$ cat src/rtl/trng_pkg.sv
// Shared types and defaults for the TRNG sampling controller.
package trng_pkg;

  typedef enum logic [1:0] {
    IDLE   = 2'd0,
    ARM    = 2'd1,
    SAMPLE = 2'd2,
    HOLD   = 2'd3
  } state_t;

  localparam int unsigned DEF_SETTLE_CYC = 4;
  localparam int unsigned DEF_REP_LIMIT  = 32;
  localparam int unsigned BYTE_W         = 8;

endpackage

$ cat src/rtl/trng_vn_debias.sv
// Von Neumann pair filter: of each sample pair (a,b), a!=b yields bit a, a==b yields nothing.
module trng_vn_debias (
  input  logic clk,
  input  logic rst_n,
  input  logic clr,
  input  logic samp_stb,
  input  logic samp_bit,
  output logic acc_stb,
  output logic acc_bit
);

  logic have_a;
  logic a_bit;

  // The first sample of a pair is parked; clr drops an unpaired half-sample.
  always_ff @(posedge clk or negedge rst_n) begin
    if (!rst_n) begin
      have_a <= 1'b0;
      a_bit  <= 1'b0;
    end else if (clr) begin
      have_a <= 1'b0;
    end else if (samp_stb) begin
      if (have_a) begin
        have_a <= 1'b0;
      end else begin
        have_a <= 1'b1;
        a_bit  <= samp_bit;
      end
    end
  end

  assign acc_stb = samp_stb & have_a & (a_bit ^ samp_bit) & ~clr;
  assign acc_bit = a_bit;

endmodule

$ cat src/rtl/trng_sample_ctrl.sv
// Entropy-cell sampling FSM with byte assembly and repetition-count health check.
// Define TRNG_VN_DEBIAS_EN to insert the von Neumann pair filter between sampler and byte.
module trng_sample_ctrl
  import trng_pkg::*;
#(
  parameter int unsigned SETTLE_CYC = DEF_SETTLE_CYC,
  parameter int unsigned REP_LIMIT  = DEF_REP_LIMIT
) (
  input  logic              clk,
  input  logic              rst_n,
  input  logic              ena,
  input  logic              run,
  input  logic              ent_y,
  output logic [1:0]        en_samp_in,
  output logic              en_samp_out,
  output logic [BYTE_W-1:0] rnd_data,
  output logic              rnd_valid,
  input  logic              rnd_ready,
  output logic              hlth_fail
);

  localparam int unsigned REP_W = $clog2(REP_LIMIT + 1);
  localparam int unsigned CNT_W = $clog2(BYTE_W);
  localparam logic [7:0]       SETTLE_LOAD = 8'(SETTLE_CYC - 1);
  localparam logic [REP_W-1:0] REP_MAX     = REP_W'(REP_LIMIT);
  localparam logic [CNT_W-1:0] LAST_BIT    = CNT_W'(BYTE_W - 1);

  state_t              state_q, state_d;
  logic [1:0]          sync_q;
  logic [7:0]          settle_q;
  logic [CNT_W-1:0]    bit_cnt_q;
  logic [BYTE_W-1:0]   shift_q;
  logic [BYTE_W-1:0]   rnd_data_q;
  logic [REP_W-1:0]    rep_cnt_q;
  logic                rep_last_q;
  logic                hlth_fail_q;

  logic samp_raw, rep_hit, fail, go, samp_stb;
  logic acc_stb, acc_bit, byte_done;

  assign samp_raw  = sync_q[1];
  assign rep_hit   = (rep_cnt_q == REP_MAX);
  // The raw count is watched directly so the FSM stops the cycle the limit is hit,
  // one cycle before the sticky flag becomes visible.
  assign fail      = hlth_fail_q | rep_hit;
  assign go        = ena & run & ~fail;
  assign samp_stb  = (state_q == SAMPLE) & go;
  assign byte_done = acc_stb & (bit_cnt_q == LAST_BIT);

`ifdef TRNG_VN_DEBIAS_EN
  logic debias_clr;
  assign debias_clr = (state_q == IDLE);

  trng_vn_debias u_debias (
    .clk      (clk),
    .rst_n    (rst_n),
    .clr      (debias_clr),
    .samp_stb (samp_stb),
    .samp_bit (samp_raw),
    .acc_stb  (acc_stb),
    .acc_bit  (acc_bit)
  );
`else
  assign acc_stb = samp_stb;
  assign acc_bit = samp_raw;
`endif

  always_ff @(posedge clk or negedge rst_n) begin
    if (!rst_n) state_q <= IDLE;
    else        state_q <= state_d;
  end

  always_comb begin
    state_d     = state_q;
    en_samp_in  = 2'b00;
    en_samp_out = 1'b0;
    rnd_valid   = 1'b0;
    case (state_q)
      IDLE: begin
        if (go) state_d = ARM;
      end
      ARM: begin
        en_samp_in = 2'b11;
        if (!go)                 state_d = IDLE;
        else if (settle_q == '0) state_d = SAMPLE;
      end
      SAMPLE: begin
        en_samp_out = 1'b1;
        if (!go)            state_d = IDLE;
        else if (byte_done) state_d = HOLD;
        else                state_d = ARM;
      end
      HOLD: begin
        rnd_valid = 1'b1;
        if (rnd_ready) state_d = go ? ARM : IDLE;
      end
      default: state_d = IDLE;
    endcase
  end

  // Datapath: synchronizer, settle timer, repetition counter and MSB-first byte assembly.
  always_ff @(posedge clk or negedge rst_n) begin
    if (!rst_n) begin
      sync_q      <= 2'b00;
      settle_q    <= '0;
      bit_cnt_q   <= '0;
      shift_q     <= '0;
      rnd_data_q  <= '0;
      rep_cnt_q   <= '0;
      rep_last_q  <= 1'b0;
      hlth_fail_q <= 1'b0;
    end else begin
      sync_q      <= {sync_q[0], ent_y};
      hlth_fail_q <= hlth_fail_q | rep_hit;

      if (state_d == ARM && state_q != ARM)
        settle_q <= SETTLE_LOAD;
      else if (state_q == ARM && settle_q != '0)
        settle_q <= settle_q - 8'd1;

      if (samp_stb) begin
        rep_last_q <= samp_raw;
        if (rep_cnt_q == '0 || samp_raw != rep_last_q)
          rep_cnt_q <= REP_W'(1);
        else if (!rep_hit)
          rep_cnt_q <= rep_cnt_q + REP_W'(1);
      end

      if (state_d == IDLE) begin
        bit_cnt_q <= '0;
      end else if (acc_stb) begin
        shift_q <= {shift_q[BYTE_W-2:0], acc_bit};
        if (byte_done) begin
          bit_cnt_q  <= '0;
          rnd_data_q <= {shift_q[BYTE_W-2:0], acc_bit};
        end else begin
          bit_cnt_q <= bit_cnt_q + CNT_W'(1);
        end
      end
    end
  end

  assign rnd_data  = rnd_data_q;
  assign hlth_fail = hlth_fail_q;

endmodule

$ cat config.mk
export PLATFORM = ihp-sg13g2
export DESIGN_NAME = trng_sample_ctrl
export DESIGN_NICKNAME = d
export VERILOG_FILES = /design/src/rtl/trng_pkg.sv /design/src/rtl/trng_vn_debias.sv /design/src/rtl/trng_sample_ctrl.sv
export SDC_FILE = /design/constraint.sdc
export NUM_CORES = 1
export LEC_CHECK = 0
export BUFFER_PORTS_ARGS = -buffer_cell sg13g2_buf_2
export CAP_MARGIN = 20
export CORE_UTILIZATION = 55
export CTS_BUF_LIST = sg13g2_buf_8
export DETAILED_ROUTE_END_ITERATION = 8
export GPL_TIMING_DRIVEN = 1
export PLACE_DENSITY = 0.74
export SLEW_MARGIN = 10
export SYNTH_ARGS = -nofsm -noshare
export SYNTH_HDL_FRONTEND = slang
export SYNTH_SLANG_ARGS = --single-unit
$ cat constraint.sdc
create_clock -name clk -period 1.3 [get_ports clk]
set_input_delay 0.065 -clock clk [delete_from_list [all_inputs] [get_ports clk]]
set_output_delay 0.065 -clock clk [all_outputs]
set_load 0.005 [all_outputs]
$ cat ihp-sg13g2_excerpts/config.mk
# Some lines of ihp-sg13g2/config.mk
# The design's config.mk overrides what is set with ?=.
export DONT_USE_CELLS += \
sg13g2_lgcp_1 \
sg13g2_sighold \
sg13g2_slgcp_1 \
sg13g2_dfrbp_2
export IO_PLACER_V ?= Metal2
export IO_PLACER_H ?= Metal3
export CORE_MARGIN ?= 17.5
export PLACE_DENSITY ?= 0.65
export MIN_ROUTING_LAYER    ?= Metal2
export MAX_ROUTING_LAYER    ?= Metal5
$ cat ihp-sg13g2_excerpts/tech.lef
# Some lines of ihp-sg13g2/lef/sg13g2_tech.lef
LAYER Metal2
  TYPE ROUTING ;
  DIRECTION VERTICAL ;
  PITCH 0.48 ;
  WIDTH 0.20 ;
END Metal2
LAYER Metal3
  TYPE ROUTING ;
  DIRECTION HORIZONTAL ;
  PITCH 0.42 ;
  WIDTH 0.20 ;
END Metal3
LAYER Metal4
  TYPE ROUTING ;
  DIRECTION VERTICAL ;
  PITCH 0.48 ;
  WIDTH 0.20 ;
END Metal4
LAYER Metal5
  TYPE ROUTING ;
  DIRECTION HORIZONTAL ;
  PITCH 0.42 ;
  WIDTH 0.20 ;
END Metal5
# Some lines of ihp-sg13g2/lef/sg13g2_stdcell.lef
SITE CoreSite
  CLASS CORE ;
  SIZE 0.48 BY 3.78 ;
END CoreSite
$ cat ihp-sg13g2_excerpts/setRC.tcl
# Some lines of ihp-sg13g2/setRC.tcl
# kohm/um and pF/um, for estimates until the routed wires are extracted.
set_layer_rc -layer Metal2 -resistance 2.53519E-03 -capacitance 1.69121E-04
set_layer_rc -layer Metal3 -resistance 1.54329E-03 -capacitance 1.82832E-04
set_layer_rc -layer Metal4 -resistance 6.31424E-04 -capacitance 1.66454E-04
set_layer_rc -layer Metal5 -resistance 6.84051E-04 -capacitance 8.57431E-05
set_wire_rc -signal -resistance 2.07259E-03 -capacitance 1.73072E-04
set_wire_rc -clock -resistance 2.48603E-03 -capacitance 1.44812E-04
$ cat ihp-sg13g2_excerpts/cells.lib
/* Excerpt of the cell library that the flow read, with its values unchanged. Cells: for some kinds
   of gate, the type with the most total area after synthesis of run 1. Some cells of the worst
   setup path after layout of run 1 are included. Delay tables are given for some arcs of that path,
   cut to the rows and columns near its slews and loads. Where several tables fit an arc's edges,
   the slowest sets its delay; tables that set no delay on this path are left out. Further tables
   are examples, with their first few index points only. Everything else is left out. */
/* ihp-sg13g2/lib/sg13g2_stdcell_typ_1p20V_25C.lib */
library (sg13g2_stdcell_typ_1p20V_25C) {
  delay_model : table_lookup;
  capacitive_load_unit (1,pf);
  leakage_power_unit : "1pW";
  time_unit : "1ns";
  voltage_unit : "1V";
  nom_temperature : 25;
  nom_voltage : 1.2;
  operating_conditions (sg13g2_stdcell_typ_1p20V_25C) {
    process : 1;
    temperature : 25;
    voltage : 1.2;
  }
  power_lut_template (POWER_7x7ds1) {
    variable_1 : input_transition_time;
    variable_2 : total_output_net_capacitance;
  }
  lu_table_template (TIMING_DELAY_7x7ds1) {
    variable_1 : input_net_transition;
    variable_2 : total_output_net_capacitance;
  }
  power_lut_template (passive_POWER_7x1ds1) {
    variable_1 : input_transition_time;
  }
  cell (sg13g2_a21oi_1) {
    area : 9.072;
    cell_leakage_power : 114.477;
    pin (Y) {
      direction : "output";
      function : "!((A1*A2)+B1)";
    }
    pin (A1) {
      direction : "input";
      capacitance : 0.00301392;
    }
    pin (A2) {
      direction : "input";
      capacitance : 0.00304949;
    }
    pin (B1) {
      direction : "input";
      capacitance : 0.00287829;
    }
  }
  cell (sg13g2_buf_1) {
    area : 7.2576;
    pin (X) {
      direction : "output";
      function : "A";
      timing () {
        related_pin : "A";
        timing_sense : positive_unate;
        timing_type : combinational;
        cell_rise (TIMING_DELAY_7x7ds1) {
          index_1 ("0.0186, 0.0966");
          index_2 ("0.0234, 0.039");
          values ( \
            "0.115315, 0.158891", \
            "0.149228, 0.192875" \
          );
        }
      }
    }
    pin (A) {
      direction : "input";
      capacitance : 0.00226339;
    }
  }
  cell (sg13g2_dfrbpq_1) {
    area : 48.9888;
    cell_leakage_power : 510.516;
    pin (Q) {
      direction : "output";
      function : "IQ";
      timing () {
        related_pin : "CLK";
        timing_sense : non_unate;
        timing_type : rising_edge;
        cell_fall (TIMING_DELAY_7x7ds1) {
          index_1 ("0.0186, 0.0966, 0.174");
          index_2 ("0.001, 0.0234");
          values ( \
            "0.154285, 0.209118", \
            "0.191894, 0.246853", \
            "0.217177, 0.272107" \
          );
        }
      }
    }
    pin (CLK) {
      direction : "input";
      capacitance : 0.00276968;
      internal_power () {
        rise_power (passive_POWER_7x1ds1) {
          index_1 ("0.0186, 0.0966");
          values ( \
            "0.0110468, 0.0106605" \
          );
        }
      }
    }
    pin (D) {
      direction : "input";
      capacitance : 0.00141962;
    }
    pin (RESET_B) {
      direction : "input";
      capacitance : 0.00508666;
    }
    ff (IQ,IQN) {
      clear : "RESET_B'";
      clocked_on : "CLK";
      next_state : "D";
    }
  }
  cell (sg13g2_mux2_1) {
    area : 18.144;
    cell_leakage_power : 246.339;
    pin (X) {
      direction : "output";
      function : "(!S*A0)+(S*A1)";
      timing () {
        related_pin : "S";
        timing_sense : negative_unate;
        timing_type : combinational;
        when : "(A0 * !A1)";
        cell_rise (TIMING_DELAY_7x7ds1) {
          index_1 ("0.0966, 0.174");
          index_2 ("0.001, 0.0234, 0.039");
          values ( \
            "0.148863, 0.218209, 0.261906", \
            "0.169573, 0.238893, 0.282511" \
          );
        }
      }
      internal_power () {
        related_pin : "S";
        rise_power (POWER_7x7ds1) {
          index_1 ("0.0186, 0.0966, 0.174");
          index_2 ("0.001, 0.0234");
          values ( \
            "0.00907677, 0.00945737", \
            "0.00898543, 0.00934673", \
            "0.00895423, 0.00924473" \
          );
        }
      }
    }
    pin (A0) {
      direction : "input";
      capacitance : 0.00278055;
    }
    pin (A1) {
      direction : "input";
      capacitance : 0.00288461;
    }
    pin (S) {
      direction : "input";
      capacitance : 0.00505031;
    }
  }
  cell (sg13g2_nand2_2) {
    area : 10.8864;
    pin (Y) {
      direction : "output";
      function : "!(A*B)";
      timing () {
        related_pin : "B";
        timing_sense : negative_unate;
        timing_type : combinational;
        cell_fall (TIMING_DELAY_7x7ds1) {
          index_1 ("0.0966, 0.174");
          index_2 ("0.001, 0.0468");
          values ( \
            "0.0573555, 0.170153", \
            "0.0707263, 0.201703" \
          );
        }
      }
    }
    pin (A) {
      direction : "input";
      capacitance : 0.00559162;
    }
    pin (B) {
      direction : "input";
      capacitance : 0.00571313;
    }
  }
}
==> Cells and area after synthesis of run 1, for the excerpt's cell types <==
{ "synth_cells_by_type": {"columns": ["lib_cell", "n", "area_um2"], "rows": [
  ["dfrbpq_1", 37, 1812.6],
  ["mux2_1", 17, 308.4],
  ["a21oi_1", 12, 108.9],
  ["nand2_2", 2, 21.8],
  ["buf_1", 1, 7.3],
  ["other types (26)", 93, 914.4],
  ["total", 162, 3173.3]
]} }

==> Cell delays on the worst setup path of the routed design of run 1 <==
With extracted wires. A load is pins plus wire; the timer also models wire resistance, so a delay can differ from the table's value at that load.
{ "layout_path_start": {"path_type": "flip-flop to flip-flop", "launch_clock_arrival_ns": 0.1660} }
{ "layout_path_arcs": {"columns": ["lib_cell", "arc", "edge_in_out", "input_wire_delay_ns", "input_transition_ns", "load_pF", "cell_delay_ns", "out_arrival_ns"], "rows": [
  ["dfrbpq_1", "CLK->Q", "rise->fall", 0.0000, 0.0272, 0.0110, 0.1828, 0.3488],
  ["nand3b_1", "A_N->Y", "fall->fall", 0.0001, 0.0422, 0.0268, 0.2434, 0.5923],
  ["nor2_2", "B->Y", "fall->rise", 0.0004, 0.2381, 0.0073, 0.0995, 0.6922],
  ["buf_1", "A->X", "rise->rise", 0.0000, 0.0809, 0.0256, 0.1484, 0.8407],
  ["nand2_2", "B->Y", "rise->fall", 0.0002, 0.1106, 0.0461, 0.1736, 1.0145],
  ["mux2_1", "S->X", "fall->rise", 0.0007, 0.1616, 0.0060, 0.1816, 1.1968]
]} }
{ "layout_capture": {"arrival_time_ns": 1.1969, "t_required_ns": 1.3454, "slack_ns": 0.1485} }

==> summary.txt, run 1 <==
Drt
  – Initial DRC count: 111
  – Via count: 1301
  – Antenna-violating nets left: 0
  – Wire per inst: 24.5 um
  – Vias per cell: 6.54
  – Post-route DRC: 0
  – Drt pass-1 iters: 4
  – Final WL: 4880 um

Die
  – Placeable core area: 5410 um^2
  – I/O Pins: 19
  – Die outline width: 111 um
  – Die Y: 111 um
  – FP Rows: 19
  – Tap cells: 0
  – Die area: 12300 um^2
  – Initial Util: 58.6%

Worst setup path
  – CP Capture Type: register
  – Slowest CP cell: nand3b_1
  – Critical Path Fanout Max: 8
  – Worst EP arrival: 1.20 ns
  – Worst r2r path cells: 5
  – Startpoint types: register
  – Crit path cell chain: nand3b_1 -> nor2_2 -> buf_1 -> nand2_2 -> mux2_1
  – CP max stage delay: 0.24 ns
  – Worst Path Required: 1.35 ns
  – WS Path Type: register to register

CTS
  – CTS H-tree depth: 3
  – TritonCTS Sinks: 37
  – Root buf cell: buf_8
  – TritonCTS buffer count: 9
  – Maximum clock insertion buffer count: 2
  – CTS tree: done
  – Post-CTS setup buffers: 0
  – Worst skew pair latency: 0.17 ns
  – Clock-pin slew on the worst setup and hold paths: 0.03 ns
  – CTS resizes: 0

Global route
  – Gr usage total: 6.10%
  – Initial antenna violation count: 0
  – Largest net degree at the start of global routing: 9
  – GRT overflow: 0
  – First-pass GRT wire length: 8240 um
  – Number of global-route vias before repair: 1344

Final layout
  – Fraction of layout cells with a size suffix above 1: 17.6%
  – Antenna Cells: 0
  – Post-route cell area: 3620 um^2
  – Final #Nets: 204
  – Layout area overhead: 14.1%

STA
  – Slew margin rel.: 84.5%
  – Setup Total Neg Slack: 0 ns
  – Fmax: 0.868 GHz
  – Tmin final: 1.15 ns
  – Unrepaired setup endpoints after global routing: false
  – Fin crit share: 88.6%
  – # setup viols final: 0
  – Final Hold Slack: 0.119 ns
  – Max-fanout violation count: 0
  – Worst Max-Slew Pin Slew: 0.388 ns
  – Final hold violation count: 0
  – Slew Viols, Final: 0
  – Clk_skew: 0.00233 ns

Placement
  – Gpl congestion: 0.485
  – # port buffers: 18
  – HPWL after DPL: 3680 um
  – Placed cell area: 3370 um^2

Yosys
  – Synthesized area: 3170 um^2
  – Ranking of synthesized cells by area: dfrbpq_1, mux2_1, a21oi_1, nor4_1, nand2b_1
  – Register bit total from synthesis: 37
  – Seq/Total Area, Yosys: 57.1%
  – Synth warnings: 1
  – Mapped Nets: 168
  – Synth top area share: 57.1%
  – Mean Syn Cell Area: 19.6 um^2
  – Ys flop type: dfrbpq_1
  – Most frequent cell after synthesis: dfrbpq_1
  – Post-synth top area cell: dfrbpq_1
  – Synth top cells by count: dfrbpq_1, mux2_1, a21oi_1
  – Synthesized instance count: 162
  – Post-synthesis cell type count: 31

Power
  – Pwr/cell area: 691 nW/um^2
  – VDD IR max: 0.00418 V
  – Switching power: 0.379 mW
  – Combinational Power Share: 4.1%
  – Flop pwr share: 63.4%
  – Clock share of power: 32.5%
  – Sw Ratio: 15.2%
  – Cell-internal power: 2.12 mW
  – P_leak: 136 nW

Hold path
  – Hold Path Class: input pin to async pin

Run
  – Max Cap Viol: 0

Outcome
  – Outcome: completed
==> path summary, 6_finish.rpt <==
kind	slack [ns]	start	end
min in group clk	0.17	rnd_ready	state_q[1]$_DFF_PN0_
worst min register to register	0.20	sync_q[0]$_DFF_PN0_	sync_q[1]$_DFF_PN0_
worst min-delay path	0.12	rst_n	sync_q[0]$_DFF_PN0_
worst max-delay path	0.15	hlth_fail$_DFF_PN0_	shift_q[4]$_DFFE_PN0P_
worst max register to register	0.15	hlth_fail$_DFF_PN0_	shift_q[4]$_DFFE_PN0P_
max in group asynchronous	0.77	rst_n	rnd_data[4]$_DFFE_PN0P_
==> power groups by stage <==
stage / Clock [mW] / Sequential, mW / Combinational [mW]
finish: 0.812 / 1.59 / 0.103
global route: 0.883 / 1.59 / 0.116
CTS: 0.833 / 1.58 / 0.103
detailed placement: 0 / 1.60 / 0.100
global placement: 0 / 1.60 / 0.0976
floorplan: 0 / 1.59 / 0.0604
==> sequential cells by signal (all words and copies together) (netlist names) <==
signal / count
rnd_data: 8
settle_q: 8
rep_cnt_q: 6
bit_cnt_q: 3
rep_last_q: 1
state_q: 2
hlth_fail: 1
sync_q: 2
shift_q: 6
==> kinds of logic after synthesis <==
kind of cell / synth area share [%]
DFF: 57.1
buffers and inverters: 1.83
AOI/OAI and AO/OA: 8.46
muxes: 9.72
and+or+nand+nor: 22.4
xor gates and xnor gates: 0.457
==> worst max-delay path: cells and delay by family (launching register included) <==
kind / cells / cell delay (ns)
simple gates: 3 / 0.51
flops: 1 / 0.18
mux: 1 / 0.18
buf+inv: 1 / 0.15
==> layout make-up <==
type                       instances  area [um^2]
clock buffer                       9          212
inverter                           5         27.2
clock inverter                     3         16.3
timing repair buffer              28          249
fill                             248         1790
multi-input combinational        117         1300
sequential                        37         1810
==> per-stage QoR <==
stage          util [%]  worst slack, ns  power (mW)  instances
2_1_floorplan         -            0.285        1.65        162
3_3_place_gp       62.4            0.208        1.69        186
3_5_place_dp       62.4            0.167        1.70        186
4_1_cts            66.9            0.155        2.52        199
5_1_grt            66.9           0.0160        2.59        199
6_report           66.9            0.149        2.50        199
==> routing by layer <==
metal	wire [um]	GRT usage (%)	vias up	share of wire, %
Metal5	0	0	-	0
Metal4	110	0	0	2.3
Metal3	2050	8.89	26	42
Metal2	2720	16.5	594	56
Metal1	-	-	681	-
==> layout by cell type (no fill, tap or decap), types with 8 or more instances in the layout <==
cell	count
nand2b_1	10
mux2_1	17
nand2_1	11
inv_1	8
dfrbpq_1	37
buf_8	9
a21oi_1	12
buf_2	20
nand3_1	9
nor4_1	9
o21ai_1	8
==> what timing repair did <==
item,4_1_cts,5_1_grt
endpoints found under the hold margin,1,0
hold buffers,1,0
setup endpoints to repair,0,0
Note: power is estimated with default switching activity, not from simulation.
==> run 2, diff against run 1 <==
--- a/config.mk
+++ b/config.mk
@@ -11,7 +11,7 @@
 export CTS_BUF_LIST = sg13g2_buf_8
 export DETAILED_ROUTE_END_ITERATION = 8
 export GPL_TIMING_DRIVEN = 1
-export PLACE_DENSITY = 0.74
+export PLACE_DENSITY = 0.78
 export SLEW_MARGIN = 10
 export SYNTH_ARGS = -nofsm -noshare
 export SYNTH_HDL_FRONTEND = slang
==> summary.txt, run 2 (same netlist as run 1, synthesis figures left out) <==
Final layout
  – Final cell count without fillers: 199
  – Final #Nets: 204
  – Most frequent cells in the layout: dfrbpq_1, buf_2, mux2_1, a21oi_1, nand2_1
  – Commonest non-fill, non-tap cell in the layout: dfrbpq_1
  – Fraction of layout cells with a size suffix above 1: 18.1%
  – Antenna Cells: 0
  – Layout area overhead: 14.1%
  – Post-route cell area: 3620 um^2
  – Final core occ: 66.9%

Run
  – Max Cap Viol: 0

Worst setup path
  – CP Buf/Inv Count: 1
  – WS Path Type: register to register
  – Worst R2R End: shift_q[5]$_DFFE_PN0P_
  – Reg-to-Reg Start: rep_cnt_q[0]$_DFFE_PN0P_
  – Worst Path Required: 1.35 ns
  – Crit path cell chain: nor4_2 -> nand2_2 -> buf_1 -> nand2_2 -> mux2_1
  – Critical Path Fanout Max: 8
  – Slowest CP cell: nor4_2
  – Worst r2r path cells: 5
  – Worst EP arrival: 1.20 ns
  – Cell family with most CP delay: simple AND/OR/NAND/NOR gates
  – R2R Setup Slk: 0.14 ns
  – CP max stage delay: 0.28 ns
  – CP Capture Type: register
  – Top cell by count, worst path: nand2_2
  – Startpoint types: register

STA
  – Worst Max-Slew Pin Slew: 0.381 ns
  – Setup Total Neg Slack: 0 ns
  – Slew margin rel.: 84.8%
  – Clk_skew: 0.00300 ns
  – Max-fanout violation count: 0
  – Fmax: 0.864 GHz
  – # setup viols final: 0
  – Slew Viols, Final: 0
  – Tmin final: 1.16 ns
  – Fin crit share: 89.1%
  – Final hold violation count: 0
  – Unrepaired setup endpoints after global routing: false

Power
  – VDD IR max: 0.00708 V
  – Pwr/cell area: 689 nW/um^2
  – P_leak: 134 nW

CTS
  – CTS resizes: 0
  – CTS tree: done
  – Post-CTS setup buffers: 0
  – Maximum clock insertion buffer count: 2
  – TritonCTS Sinks: 37
  – Clock-pin slew on the worst setup and hold paths: 0.03 ns
  – Hold buffer count at CTS: 1
  – CTS H-tree depth: 3
  – TritonCTS buffer count: 9
  – Root buf cell: buf_8
  – Worst skew pair latency: 0.17 ns

Die
  – Tap cells: 0
  – Initial Util: 58.6%
  – Die outline width: 111 um
  – Die Y: 111 um
  – FP Rows: 19
  – Placeable core area: 5410 um^2
  – Die area: 12300 um^2
  – I/O Pins: 19

Drt
  – Vias per cell: 6.42
  – Drt pass-1 iters: 4
  – Final WL: 4710 um
  – Post-route DRC: 0
  – Initial DRC count: 91
  – Wire per inst: 23.6 um
  – Via count: 1277
  – Antenna-violating nets left: 0

Placement
  – Placed insts: 186
  – Placed cell area: 3380 um^2
  – Gpl congestion: 0.458
  – HPWL after DPL: 3540 um
  – # port buffers: 18

Global route
  – GRT overflow: 0
  – Largest net degree at the start of global routing: 9
  – Metal3 usage: 9.45%
  – Number of global-route vias before repair: 1290
  – GR peak layer: Metal2
  – Metal4 Usage GRT: 0%
  – Metal2 Use GR: 14.4%
  – Initial antenna violation count: 0
  – Gr usage total: 5.82%
  – First-pass GRT wire length: 7700 um

Hold path
  – Hold Path Class: input pin to async pin

Outcome
  – Outcome: completed
-- run 2: changes by cell type in the layout (fill, tap and decap cells not counted) --
cell | previous run | this run
buf_1 | 7 | 6
buf_2 | 20 | 21
-- run 2: layer usage --
| metal | wire, um | up-vias |
|---|---|---|
| Metal1 | - | 680 |
| Metal2 | 2530 | 583 |
| Metal3 | 2130 | 14 |
| Metal4 | 47 | 0 |
| Metal5 | 0 | - |
-- run 2: cell type report --
class	instances	area (um^2)
sequential	37	1810
fill	257	1790
multi-input combinational	117	1300
clock inverter	3	16.3
timing repair buffer	28	250
clock buffer	9	212
inverter	5	27.2
-- run 2: how the worst max path moves through the flow --
stage,startpoint,end,slack (ns),cells past startpoint
after floorplan,rep_cnt_q[0]$_DFFE_PN0P_,rnd_data[1]$_DFFE_PN0P_,0.28,5
after global placement,hlth_fail$_DFF_PN0_,bit_cnt_q[2]$_DFFE_PN0P_,0.18,4
final,rep_cnt_q[0]$_DFFE_PN0P_,shift_q[5]$_DFFE_PN0P_,0.14,5
after global routing,hlth_fail$_DFF_PN0_,bit_cnt_q[2]$_DFFE_PN0P_,0.04,4
after detailed placement,rep_cnt_q[0]$_DFFE_PN0P_,shift_q[5]$_DFFE_PN0P_,0.16,5
after CTS,rep_cnt_q[0]$_DFFE_PN0P_,shift_q[5]$_DFFE_PN0P_,0.15,5
-- run 2: worst reg2reg max path: cells and delay by family, from the launching register on --
kind	cells	stage delay, ns
AND/OR/NAND/NOR	3	0.50
buffers and inverters	1	0.13
multiplexers	1	0.18
flip-flops	1	0.22
-- run 2: where the power goes --
part	switching [mW]	internal [mW]
Clock	0.294	0.514
Combinational	0.0567	0.0451
Sequential	0.0229	1.56
Total	0.374	2.12
-- run 2: per-stage QoR --
stage	hold WS [ns]	worst slack [ns]	power (mW)
6_report	0.118	0.142	2.50
5_1_grt	0.119	0.0433	2.58
4_1_cts	0.120	0.153	2.51
3_5_place_dp	0.159	0.158	1.70
3_3_place_gp	0.159	0.181	1.69
2_1_floorplan	0.0972	0.285	1.65
==> run 3, diff against run 2 <==
--- a/config.mk
+++ b/config.mk
@@ -11,7 +11,8 @@
 export CTS_BUF_LIST = sg13g2_buf_8
 export DETAILED_ROUTE_END_ITERATION = 8
 export GPL_TIMING_DRIVEN = 1
-export PLACE_DENSITY = 0.78
+export PLACE_DENSITY = 0.76
+export SETUP_SLACK_MARGIN = 0.15
 export SLEW_MARGIN = 10
 export SYNTH_ARGS = -nofsm -noshare
 export SYNTH_HDL_FRONTEND = slang
==> summary.txt, run 3 (same netlist as run 1, synthesis figures left out) <==
Outcome
  – Outcome: completed

STA
  – Fmax: 0.900 GHz
  – Slew margin rel.: 86.9%
  – # setup viols final: 0
  – Worst Max-Slew Pin Slew: 0.328 ns
  – Final hold violation count: 0
  – Fin crit share: 85.5%
  – Slew Viols, Final: 0
  – Tmin final: 1.11 ns
  – Final Hold Slack: 0.125 ns
  – Max-fanout violation count: 0
  – Setup Total Neg Slack: 0 ns
  – Unrepaired setup endpoints after global routing: false
  – Clk_skew: 0.00155 ns

Final layout
  – Most frequent cells in the layout: dfrbpq_1, buf_2, mux2_1, buf_1
  – Final cell count without fillers: 205
  – Antenna Cells: 0
  – Final core occ: 68.2%
  – Fraction of layout cells with a size suffix above 1: 19.0%
  – Layout area overhead: 16.3%
  – Post-route cell area: 3690 um^2
  – Commonest non-fill, non-tap cell in the layout: dfrbpq_1
  – Layout fillers: 236
  – Final #Nets: 210

Global route
  – First-pass GRT wire length: 8280 um
  – Initial antenna violation count: 0
  – Largest net degree at the start of global routing: 9
  – Metal2 Use GR: 17.2%
  – GRT overflow: 0
  – Metal3 usage: 8.89%
  – Gr usage total: 6.24%
  – Number of global-route vias before repair: 1323
  – GR peak layer: Metal2
  – Metal4 Usage GRT: 0%

Power
  – P_leak: 134 nW
  – Pwr/cell area: 680 nW/um^2
  – VDD IR max: 0.00401 V

Die
  – Die outline width: 111 um
  – Placeable core area: 5410 um^2
  – Tap cells: 0
  – FP Rows: 19
  – Initial Util: 58.6%
  – Die Y: 111 um
  – Die area: 12300 um^2
  – I/O Pins: 19

Worst setup path
  – CP max stage delay: 0.22 ns
  – Worst EP arrival: 1.16 ns
  – Critical Path Fanout Max: 8
  – CP Capture Type: register
  – Top cell by count, worst path: nand2_2
  – Worst Path Required: 1.35 ns
  – WS Path Type: register to register
  – Slowest CP cell: dfrbpq_1
  – Startpoint types: register
  – Crit path cell chain: nor4_2 -> nand2_2 -> buf_1 -> nand2_2 -> buf_8 -> mux2_1

Drt
  – Via count: 1370
  – Drt pass-1 iters: 4
  – Vias per cell: 6.68
  – Final WL: 5180 um
  – Wire per inst: 25.3 um
  – Initial DRC count: 97
  – Antenna-violating nets left: 0
  – Post-route DRC: 0

Placement
  – # port buffers: 18
  – Placed cell area: 3380 um^2
  – HPWL after DPL: 3710 um
  – Gpl congestion: 0.465
  – Placed insts: 187

CTS
  – CTS tree: done
  – Clock-pin slew on the worst setup and hold paths: 0.03 ns
  – CTS H-tree depth: 3
  – Maximum clock insertion buffer count: 2
  – Root buf cell: buf_8
  – Worst skew pair latency: 0.17 ns
  – TritonCTS Sinks: 37
  – TritonCTS buffer count: 9

Run
  – Max Cap Viol: 0

Hold path
  – Hold Path Class: input pin to async pin
run 3: cell types whose count changed in the layout (fill, tap and decap cells not counted), sizes merged:
cell,change
buf,+6
run 3: area by class of cell:
type                       instances  area (um^2)  share of cell area (%)
clock inverter                     3         16.3                   0.442
clock buffer                       9          212                    5.75
inverter                           5         27.2                   0.737
sequential                        37         1810                    49.1
multi-input combinational        117         1310                    35.6
timing repair buffer              34          308                    8.36
run 3: metrics by stage:
| step | total power [mW] | worst slack (ns) |
|---|---|---|
| floorplan | 1.65 | 0.285 |
| global placement | 1.69 | 0.210 |
| detailed placement | 1.70 | 0.159 |
| CTS | 2.51 | 0.181 |
| global route | 2.59 | 0.129 |
| finish | 2.51 | 0.188 |
run 3: critical path, delay by kind of cell, from the launching register on:
| kind | cells | cell delay [ns] |
|---|---|---|
| muxes | 1 | 0.16 |
| DFF | 1 | 0.22 |
| and+or+nand+nor | 3 | 0.38 |
| buffers and inverters | 2 | 0.23 |
run 3: path summary, 6_finish.rpt:
kind                       slack (ns)  cells past startpoint                 endpoint                     start
setup / recovery                 0.19                      6   shift_q[5]$_DFFE_PN0P_  rep_cnt_q[1]$_DFFE_PN0P_
hold / removal                   0.13                      1  settle_q[3]$_DFFE_PN0P_                     rst_n
setup reg to reg                 0.19                      6   shift_q[5]$_DFFE_PN0P_  rep_cnt_q[1]$_DFFE_PN0P_
hold reg to reg                  0.20                      0      sync_q[1]$_DFF_PN0_       sync_q[0]$_DFF_PN0_
max in group asynchronous        0.79                      3  rnd_data[2]$_DFFE_PN0P_                     rst_n
min in group clk                 0.15                      3     state_q[1]$_DFF_PN0_                 rnd_ready
run 3: repair_timing:
| item | in CTS | in global routing |
|---|---|---|
| endpoints found under the setup margin | 1 | 16 |
| cloned | 0 | 0 |
| setup buffers | 1 | 4 |
| resized for setup | 0 | 3 |
| endpoints found under the hold margin | 1 | 0 |
| hold buffers | 1 | 0 |
| pin swaps | 1 | 1 |
run 3: layer usage:
metal | routed length, um | vias up | share of wire, %
Metal5 | 0 | - | 0
Metal4 | 227 | 0 | 4.4
Metal2 | 2850 | 628 | 55
Metal1 | - | 691 | -
Metal3 | 2100 | 51 | 41
run 3: power breakdown:
part | total [mW] | internal, mW | switching [mW]
combinational | 0.107 | 0.0474 | 0.0593
sequential | 1.59 | 1.56 | 0.0234
clock | 0.814 | 0.514 | 0.300
total | 2.51 | 2.12 | 0.383
